`src/rtl/serial_byte_feeder.sv`:
```
// Parallel-to-serial feeder: buffers bytes in a small FIFO and shifts each one out
// MSB-first with shift_enable, pulsing byte_done when the downstream register holds it.
module serial_byte_feeder #(
  parameter int DATA_WIDTH = 8,
  parameter int FIFO_DEPTH = 4,
  parameter int GAP_CYCLES = 0
) (
  input  logic                              clk,
  input  logic                              reset,
  input  logic [DATA_WIDTH-1:0]             in_data,
  input  logic                              in_valid,
  output logic                              in_ready,
  output logic                              data,
  output logic                              shift_enable,
  output logic                              byte_done,
  output logic                              busy,
  output logic [$clog2(FIFO_DEPTH+1)-1:0]   fifo_count
);

  localparam int CNT_W = $clog2(FIFO_DEPTH + 1);
  localparam int PTR_W = $clog2(FIFO_DEPTH);
  localparam int BIT_W = (DATA_WIDTH > 1) ? $clog2(DATA_WIDTH) : 1;
  localparam int GAP_W = (GAP_CYCLES > 1) ? $clog2(GAP_CYCLES) : 1;
  localparam logic [CNT_W-1:0] DEPTH    = CNT_W'(FIFO_DEPTH);
  localparam logic [BIT_W-1:0] LAST_BIT = BIT_W'(DATA_WIDTH - 1);
  localparam logic [GAP_W-1:0] LAST_GAP = GAP_W'((GAP_CYCLES > 0) ? GAP_CYCLES - 1 : 0);

  typedef enum logic [1:0] {IDLE, SHIFT, GAP} state_t;

  logic [DATA_WIDTH-1:0] mem_q [FIFO_DEPTH];
  logic [PTR_W-1:0]      wr_ptr_q, wr_ptr_d;
  logic [PTR_W-1:0]      rd_ptr_q, rd_ptr_d;
  logic [CNT_W-1:0]      count_q, count_d;
  state_t                state_q, state_d;
  logic [DATA_WIDTH-1:0] sbuf_q, sbuf_d;
  logic [BIT_W-1:0]      bit_cnt_q, bit_cnt_d;
  logic [GAP_W-1:0]      gap_cnt_q, gap_cnt_d;
  logic                  data_q, data_d;
  logic                  se_q, se_d;
  logic                  done_q, done_d;
  logic                  busy_q, busy_d;
  logic                  push, pop;
  logic [DATA_WIDTH-1:0] head, shifted;

  // in_ready looks only at the registered count, never at a same-cycle pop
  assign in_ready     = reset && (count_q < DEPTH);
  assign push         = in_valid && in_ready;
  assign head         = mem_q[rd_ptr_q];
  assign shifted      = sbuf_q << 1;

  assign data         = data_q;
  assign shift_enable = se_q;
  assign byte_done    = done_q;
  assign busy         = busy_q;
  assign fifo_count   = count_q;

  always_comb begin
    pop       = 1'b0;
    state_d   = state_q;
    sbuf_d    = sbuf_q;
    bit_cnt_d = bit_cnt_q;
    gap_cnt_d = gap_cnt_q;
    data_d    = 1'b0;
    se_d      = 1'b0;
    done_d    = 1'b0;

    case (state_q)
      IDLE: begin
        if (count_q != '0) begin
          pop       = 1'b1;
          sbuf_d    = head;
          bit_cnt_d = '0;
          state_d   = SHIFT;
          se_d      = 1'b1;
          data_d    = head[DATA_WIDTH-1];
        end
      end
      SHIFT: begin
        sbuf_d    = shifted;
        bit_cnt_d = bit_cnt_q + BIT_W'(1);
        se_d      = 1'b1;
        data_d    = shifted[DATA_WIDTH-1];
        if (bit_cnt_q == LAST_BIT) begin
          done_d = 1'b1;
          if (GAP_CYCLES > 0) begin
            state_d   = GAP;
            gap_cnt_d = '0;
            se_d      = 1'b0;
            data_d    = 1'b0;
          end else if (count_q != '0) begin
            // back-to-back: next byte's MSB lines up with byte_done
            pop       = 1'b1;
            sbuf_d    = head;
            bit_cnt_d = '0;
            data_d    = head[DATA_WIDTH-1];
          end else begin
            state_d = IDLE;
            se_d    = 1'b0;
            data_d  = 1'b0;
          end
        end
      end
      GAP: begin
        if (gap_cnt_q == LAST_GAP) state_d = IDLE;
        else gap_cnt_d = gap_cnt_q + GAP_W'(1);
      end
      default: state_d = IDLE;
    endcase

    wr_ptr_d = push ? wr_ptr_q + PTR_W'(1) : wr_ptr_q;
    rd_ptr_d = pop  ? rd_ptr_q + PTR_W'(1) : rd_ptr_q;
    count_d  = count_q + CNT_W'(push) - CNT_W'(pop);
    busy_d   = (state_d != IDLE) || (count_d != '0);
  end

  always_ff @(posedge clk or negedge reset) begin
    if (!reset) begin
      state_q   <= IDLE;
      wr_ptr_q  <= '0;
      rd_ptr_q  <= '0;
      count_q   <= '0;
      bit_cnt_q <= '0;
      gap_cnt_q <= '0;
      data_q    <= 1'b0;
      se_q      <= 1'b0;
      done_q    <= 1'b0;
      busy_q    <= 1'b0;
    end else begin
      state_q   <= state_d;
      wr_ptr_q  <= wr_ptr_d;
      rd_ptr_q  <= rd_ptr_d;
      count_q   <= count_d;
      bit_cnt_q <= bit_cnt_d;
      gap_cnt_q <= gap_cnt_d;
      data_q    <= data_d;
      se_q      <= se_d;
      done_q    <= done_d;
      busy_q    <= busy_d;
    end
  end

  // Byte storage carries no reset; validity is tracked by the pointers and state
  always_ff @(posedge clk) begin
    if (push) mem_q[wr_ptr_q] <= in_data;
    sbuf_q <= sbuf_d;
  end

endmodule
```
`config.mk`:
```
export PLATFORM = asap7
export DESIGN_NAME = serial_byte_feeder
export DESIGN_NICKNAME = d
export VERILOG_FILES = /design/src/rtl/serial_byte_feeder.sv
export SDC_FILE = /design/constraint.sdc
export NUM_CORES = 1
export LEC_CHECK = 0
export ABC_AREA = 1
export BUFFER_PORTS_ARGS = -buffer_cell BUFx2_ASAP7_75t_R
export CAP_MARGIN = 10
export CORE_MARGIN = 1
export CORE_UTILIZATION = 60
export CORNER = WC
export DETAILED_ROUTE_END_ITERATION = 7
export PLACE_DENSITY = 0.81
export SLEW_MARGIN = 25
export SYNTH_ARGS = -nofsm -noshare
export SYNTH_HDL_FRONTEND = slang
export SYNTH_SLANG_ARGS = --single-unit
```
`constraint.sdc`:
```
# times in ps, capacitances in fF
create_clock -name clk -period 610 [get_ports clk]
set_input_delay 30.5 -clock clk [delete_from_list [all_inputs] [get_ports clk]]
set_output_delay 30.5 -clock clk [all_outputs]
set_load 3 [all_outputs]
```
### After elaboration in Yosys (flattened, before gate mapping)

Memory sizes are Yosys's and may differ from the RTL's.
Cells that the tools add are included.
W data, S select, Z words.

* add/subtract/negate cells: 6
* multiply operators: 0
* divide/modulo/power cells: 0
* $lt $le $gt $ge: 1
* equality and inequality tests: 4
* shift operators: 0
* muxes and demuxes: 26
* bitwise gates (word level): 0
* reduce and logical (&&, ||, !) cells: 9

Operators by type and width (count)
* $mux W7: 3
* $pmux W7 S2: 1
* $mux W1: 10
* $mux W3: 3
* $mux W2: 4
* $pmux W1 S2: 3
* $pmux W2 S3: 1
* $pmux W3 S2: 1
* $reduce_bool A3 Y1: 2
* $add A2 B1 Y2 const B: 2
* $reduce_bool A2 Y1: 2
* $add A3 B1 Y3: 1
* $add A3 B1 Y3 const B: 1
* $eq A3 B3 Y1 const B: 1
* $lt A3 B3 Y1 const B: 1
* $sub A3 B1 Y3: 1
* $eq A2 B1 Y1 const B: 1
* $eq A2 B2 Y1 const B: 1
* $logic_and A1 B1 Y1: 2
* $logic_not A2 Y1: 1
* $ne A2 B2 Y1 const B: 1
* $reduce_and A2 Y1: 1
* $add A1 B1 Y1 const B: 1
* $logic_or A1 B1 Y1: 1

* flip-flop bits (word level): 24
* latch bits: 0
* memory bits (writable): 32
* bits in read-only memories: 0
* input bits: 11
* output and inout bits: 8
* word-level logic and storage cells: 58
* memories kept: 1

Memories
* mem_q: words 4, width 8, rd ports 1, clocked after Yosys merged registers in 0, wr ports 1, RTL line 30 `logic [DATA_WIDTH-1:0] mem_q [FIFO_DEPTH];`

### Logic depth before layout (Yosys ltp)

* depth after elaboration: 7
* gate-level depth with buffers: 8
* gate-level depth less buffers: 8

### Worst setup path after synthesis

OpenSTA, ideal clock, no wires.

* path kind: reg-to-reg
* start point: register count_q[1], in the netlist fifo_count[1]
* end point: register busy_q, in the netlist busy
* library setup time: 39.3 ps
* data arrival time: 417.2 ps
* data required time: 570.7 ps
* path slack: 153.5 ps
* cell stages (with the launch flop): 8
* clock period less this slack: 456.5 ps
* path through: DFFASRHQNx1 -> AND3x1 -> BUFx2 -> OAI21x1 -> INVx1 -> OA21x2 -> FAx1 -> NAND2x1

* word-level cells in the longest chain between the ends: 7
* elaborated cells between the ends (all ways): 16

RTL lines
* from (decl): RTL line 33 `logic [CNT_W-1:0] count_q, count_d;`
* from (signal assigned): RTL line 132 `count_q <= count_d;`
* $lt A3 B3 Y1 / $reduce_bool A3 Y1 (equally long branches): RTL line 46, 69, 90
* $logic_and A1 B1 Y1 / $mux W1 (equally long branches): RTL line 46, 69, 90
* $logic_and A1 B1 Y1 / $mux W1 (equally long branches): RTL line 47, 83
* $add A3 B1 Y3 / $pmux W1 S2 (equally long branches): RTL line 112, 67
* $sub A3 B1 Y3: RTL line 112 `count_d = count_q + CNT_W'(push) - CNT_W'(pop);`
* $reduce_bool A3 Y1: RTL line 113 `busy_d = (state_d != IDLE) || (count_d != '0);`
* $logic_or A1 B1 Y1 *: RTL line 113
* named net busy_d: RTL line 41 `logic busy_q, busy_d;`
* to (signal assigned): RTL line 138 `busy_q <= busy_d;`
* to (decl): RTL line 41

The timed path passes the listed nets; every way through them passes the cells marked *.
A chain may end at the register's enable or synchronous reset.

### Worst setup path after layout

* start point: register count_q[0], in the netlist fifo_count[0]
* end point: register busy_q, in the netlist busy

The elaborated chain is that of the path after synthesis.

==> impl_metrics.tcl <==
set metrics [dict create \
    cts_tree "built" \
    clock_skew_ps 10.2 \
    path_buf_inv 0 \
    die_h_um 9.99 \
    crit_path_max_incr_delay_ps 127 \
    crit_type "reg -> reg" \
    dp_hpwl_um 397 \
    setup_viol 0 \
    start_util 0.616 \
    holdCritPathClass "in -> async" \
    n_fill_cell 340 \
    via_per_inst 5.97 \
    rsz0062_at_grt "false" \
    peakVddDrop_mv 1.96 \
    cts.htree.levels 2 \
    reg2reg_to "busy" \
    max_cap_violations 0 \
    seq_area_um2 16.7 \
    cp_top_family "simple AND/OR/NAND/NOR gates" \
    grt_pass1_wl_um 939 \
    path_cells "AND3x1 > NOR2x1 > NAND2x2 > FAx1 > NAND2x1" \
    synth.area.top_cells "DFFHQNx1, DFFASRHQNx1, NAND2x1" \
    die_w_um 9.99 \
    std_cell_rows 29 \
    cp.arrival_ps 583 \
    power.total_uw 398 \
    postSynthCellCount 290 \
    rr_worst_depth 5 \
    ys_warn_count 1 \
    fin_area_um2 42.9 \
    gp_congestion 0.541 \
    r2r_start "fifo_count[0]" \
    clock-sinks 53 \
    yosysUniqueCellTypes 32 \
    portBuffers 18 \
    clk_latency_ps 88 \
    finalSetupTns_ps 0 \
    synth.top_cell.area_share 0.297 \
    syn_area_um2 38.3 \
    first_pass_iters 4 \
    nets 351 \
    cp.required_ps 666 \
    core_area_um2 62.2 \
    clk_pin_slew_ps 71 \
    holdWs_ps 9.96 \
    die_area_um2 99.8 \
    cellPowerDensity_nw_per_um2 9290 \
    finalCritPeriodShare 0.864 \
    drtIter0Drc 45 \
    placed_cell_area_um2 40.6 \
    synth_top_area_cell "DFFHQNx1" \
    drive_gt1_frac 0.282 \
    io_pins 19 \
    cp_slowest_cell "DFFASRHQNx1" \
    final_max_slew_viol_count 0 \
    worst-slew-pin-transition_ps 168 \
    r2r_slack_ps 83 \
    area_delta_synth_final_pct 11.9 \
    crit_fanout 12 \
    ys_seq_elements 53 \
    fmax_ghz 1.90 \
    drtAntennaViolNets 0 \
    slew_headroom 0.475 \
    cts.path.max_buffers 2 \
    grt_start_max_net_pins 25 \
    grt_use_total 0.0726 \
    hold_violations 0 \
    vias 2377 \
    leakagePower_uw 0.437 \
    routed_wl_um 532 \
    outcome "finished clean" \
    diodes 0 \
    cts_root_buf "BUFx2" \
    drc 0 \
    multi_input_area_um2 17.4 \
    min_period_ps 527 \
    numCtsBuffers 5 \
    yosysSeqAreaShare 0.436 \
    critPathLaunchType "flop" \
    first_global_vias 2245 \
    endpoint_kind "flop" \
    wire_per_inst_um 1.34 \
    grt.overflow.total 0 \
    syn_avg_cell_area_um2 0.132 \
]
[state kept, by name, indices dropped and copies added (netlist names)]
name / cells
wr_ptr_q: 2
shift_enable: 1
rd_ptr_q: 2
data: 1
mem_q: 32
bit_cnt_q: 3
sbuf_q: 7
fifo_count: 3
busy: 1
byte_done: 1
[layout make-up]
cell class / instances / share of cell area
Tie cell: 14 / 0.0143
Tap cell: 58 / 0.0395
Timing Repair Buffer: 46 / 0.0827
Multi-Input combinational cell: 168 / 0.407
Clock buffer: 5 / 0.00851
Clock inverter: 3 / 0.00510
Sequential cell: 53 / 0.389
Inverter: 51 / 0.0538
[layer usage]
metal  wire, um  track usage  share of wire
M2          218        0.162           0.41
M3          264        0.151           0.50
M4           35       0.0210          0.066
M5           12       0.0184          0.023
M6            0            0              0
M7            0            0              0
[cell usage after synthesis]
master	count
NAND2x1	53
INVx1	48
DFFHQNx1	39
OA21x2	29
OAI21x1	18
AND3x1	14
AOI21x1	14
DFFASRHQNx1	14
BUFx2	7
BUFx6f	7
NOR2x1	7
AO21x1	6
AOI22x1	6
OAI22x1	4
XOR2x2	4
AND2x2	2
BUFx3	2
INVx2	2
AND4x1	1
AO22x1	1
AO32x1	1
BUFx5	1
FAx1	1
INVx4	1
MAJx2	1
NAND2x2	1
NAND3x1	1
NOR2x2	1
NOR3x1	1
OR2x2	1
OR3x1	1
TIEHIx1	1
[cells in the final DEF, fill, tap and decap left out, types with 4 or more instances in the layout]
cell type / synthesis / layout
DFFASRHQNx1: 14 / 14
OA21x2: 29 / 29
BUFx2: 7 / 46
AO21x1: 6 / 6
TIEHIx1: 1 / 14
NAND2x1: 53 / 53
AOI22x1: 6 / 6
AOI21x1: 14 / 14
INVx1: 48 / 48
DFFHQNx1: 39 / 39
NOR2x1: 7 / 7
OAI21x1: 18 / 18
OAI22x1: 4 / 4
XOR2x2: 4 / 4
AND3x1: 14 / 14
[cells by family after synthesis]
logic type / after synthesis / share of synthesized area
and+or+nand+nor: 83 / 0.197
DFF: 53 / 0.436
buffers and inverters: 68 / 0.108
xor gates and xnor gates: 4 / 0.0168
other: 1 / 0.00114
adders and majority gates: 2 / 0.00876
AOI/OAI and AO/OA: 79 / 0.233
[where the power goes]
part | internal (uW) | switching, uW
registers | 153 | 26.8
logic | 87.2 | 97.2
clock network | 8.50 | 25.2
total | 249 | 149
[what timing repair did]
action	4_1_cts	5_1_grt
endpoints found under the hold margin	46	0
setup buffers	0	0
endpoints found under the setup margin	0	0
hold buffers	19	0
gates resized for setup	0	0
[worst max path at each step]
| stage | from | to | cells after the start |
|---|---|---|---|
| after detailed placement | fifo_count[0] | busy | 5 |
| after floorplan | fifo_count[1] | busy | 7 |
| after CTS | fifo_count[0] | busy | 5 |
| after global placement | fifo_count[1] | busy | 5 |
| final | fifo_count[0] | busy | 5 |
| after global routing | fifo_count[0] | busy | 5 |
[worst register-to-register path: stages (launching register included)]
cell and delay, ps:
DFFASRHQNx1 127, AND3x1 114, NOR2x1 82, NAND2x2 43
FAx1 96, NAND2x1 35
[per-stage QoR]
stage,cells,utilization,setup WS (ps)
6_report,398,0.689,82.7
5_1_grt,398,0.689,62.2
4_1_cts,396,0.685,84.9
3_5_place_dp,369,0.653,98.8
3_3_place_gp,367,0.650,105
2_1_floorplan,303,-,153
(Power assumes the default switching activity.)
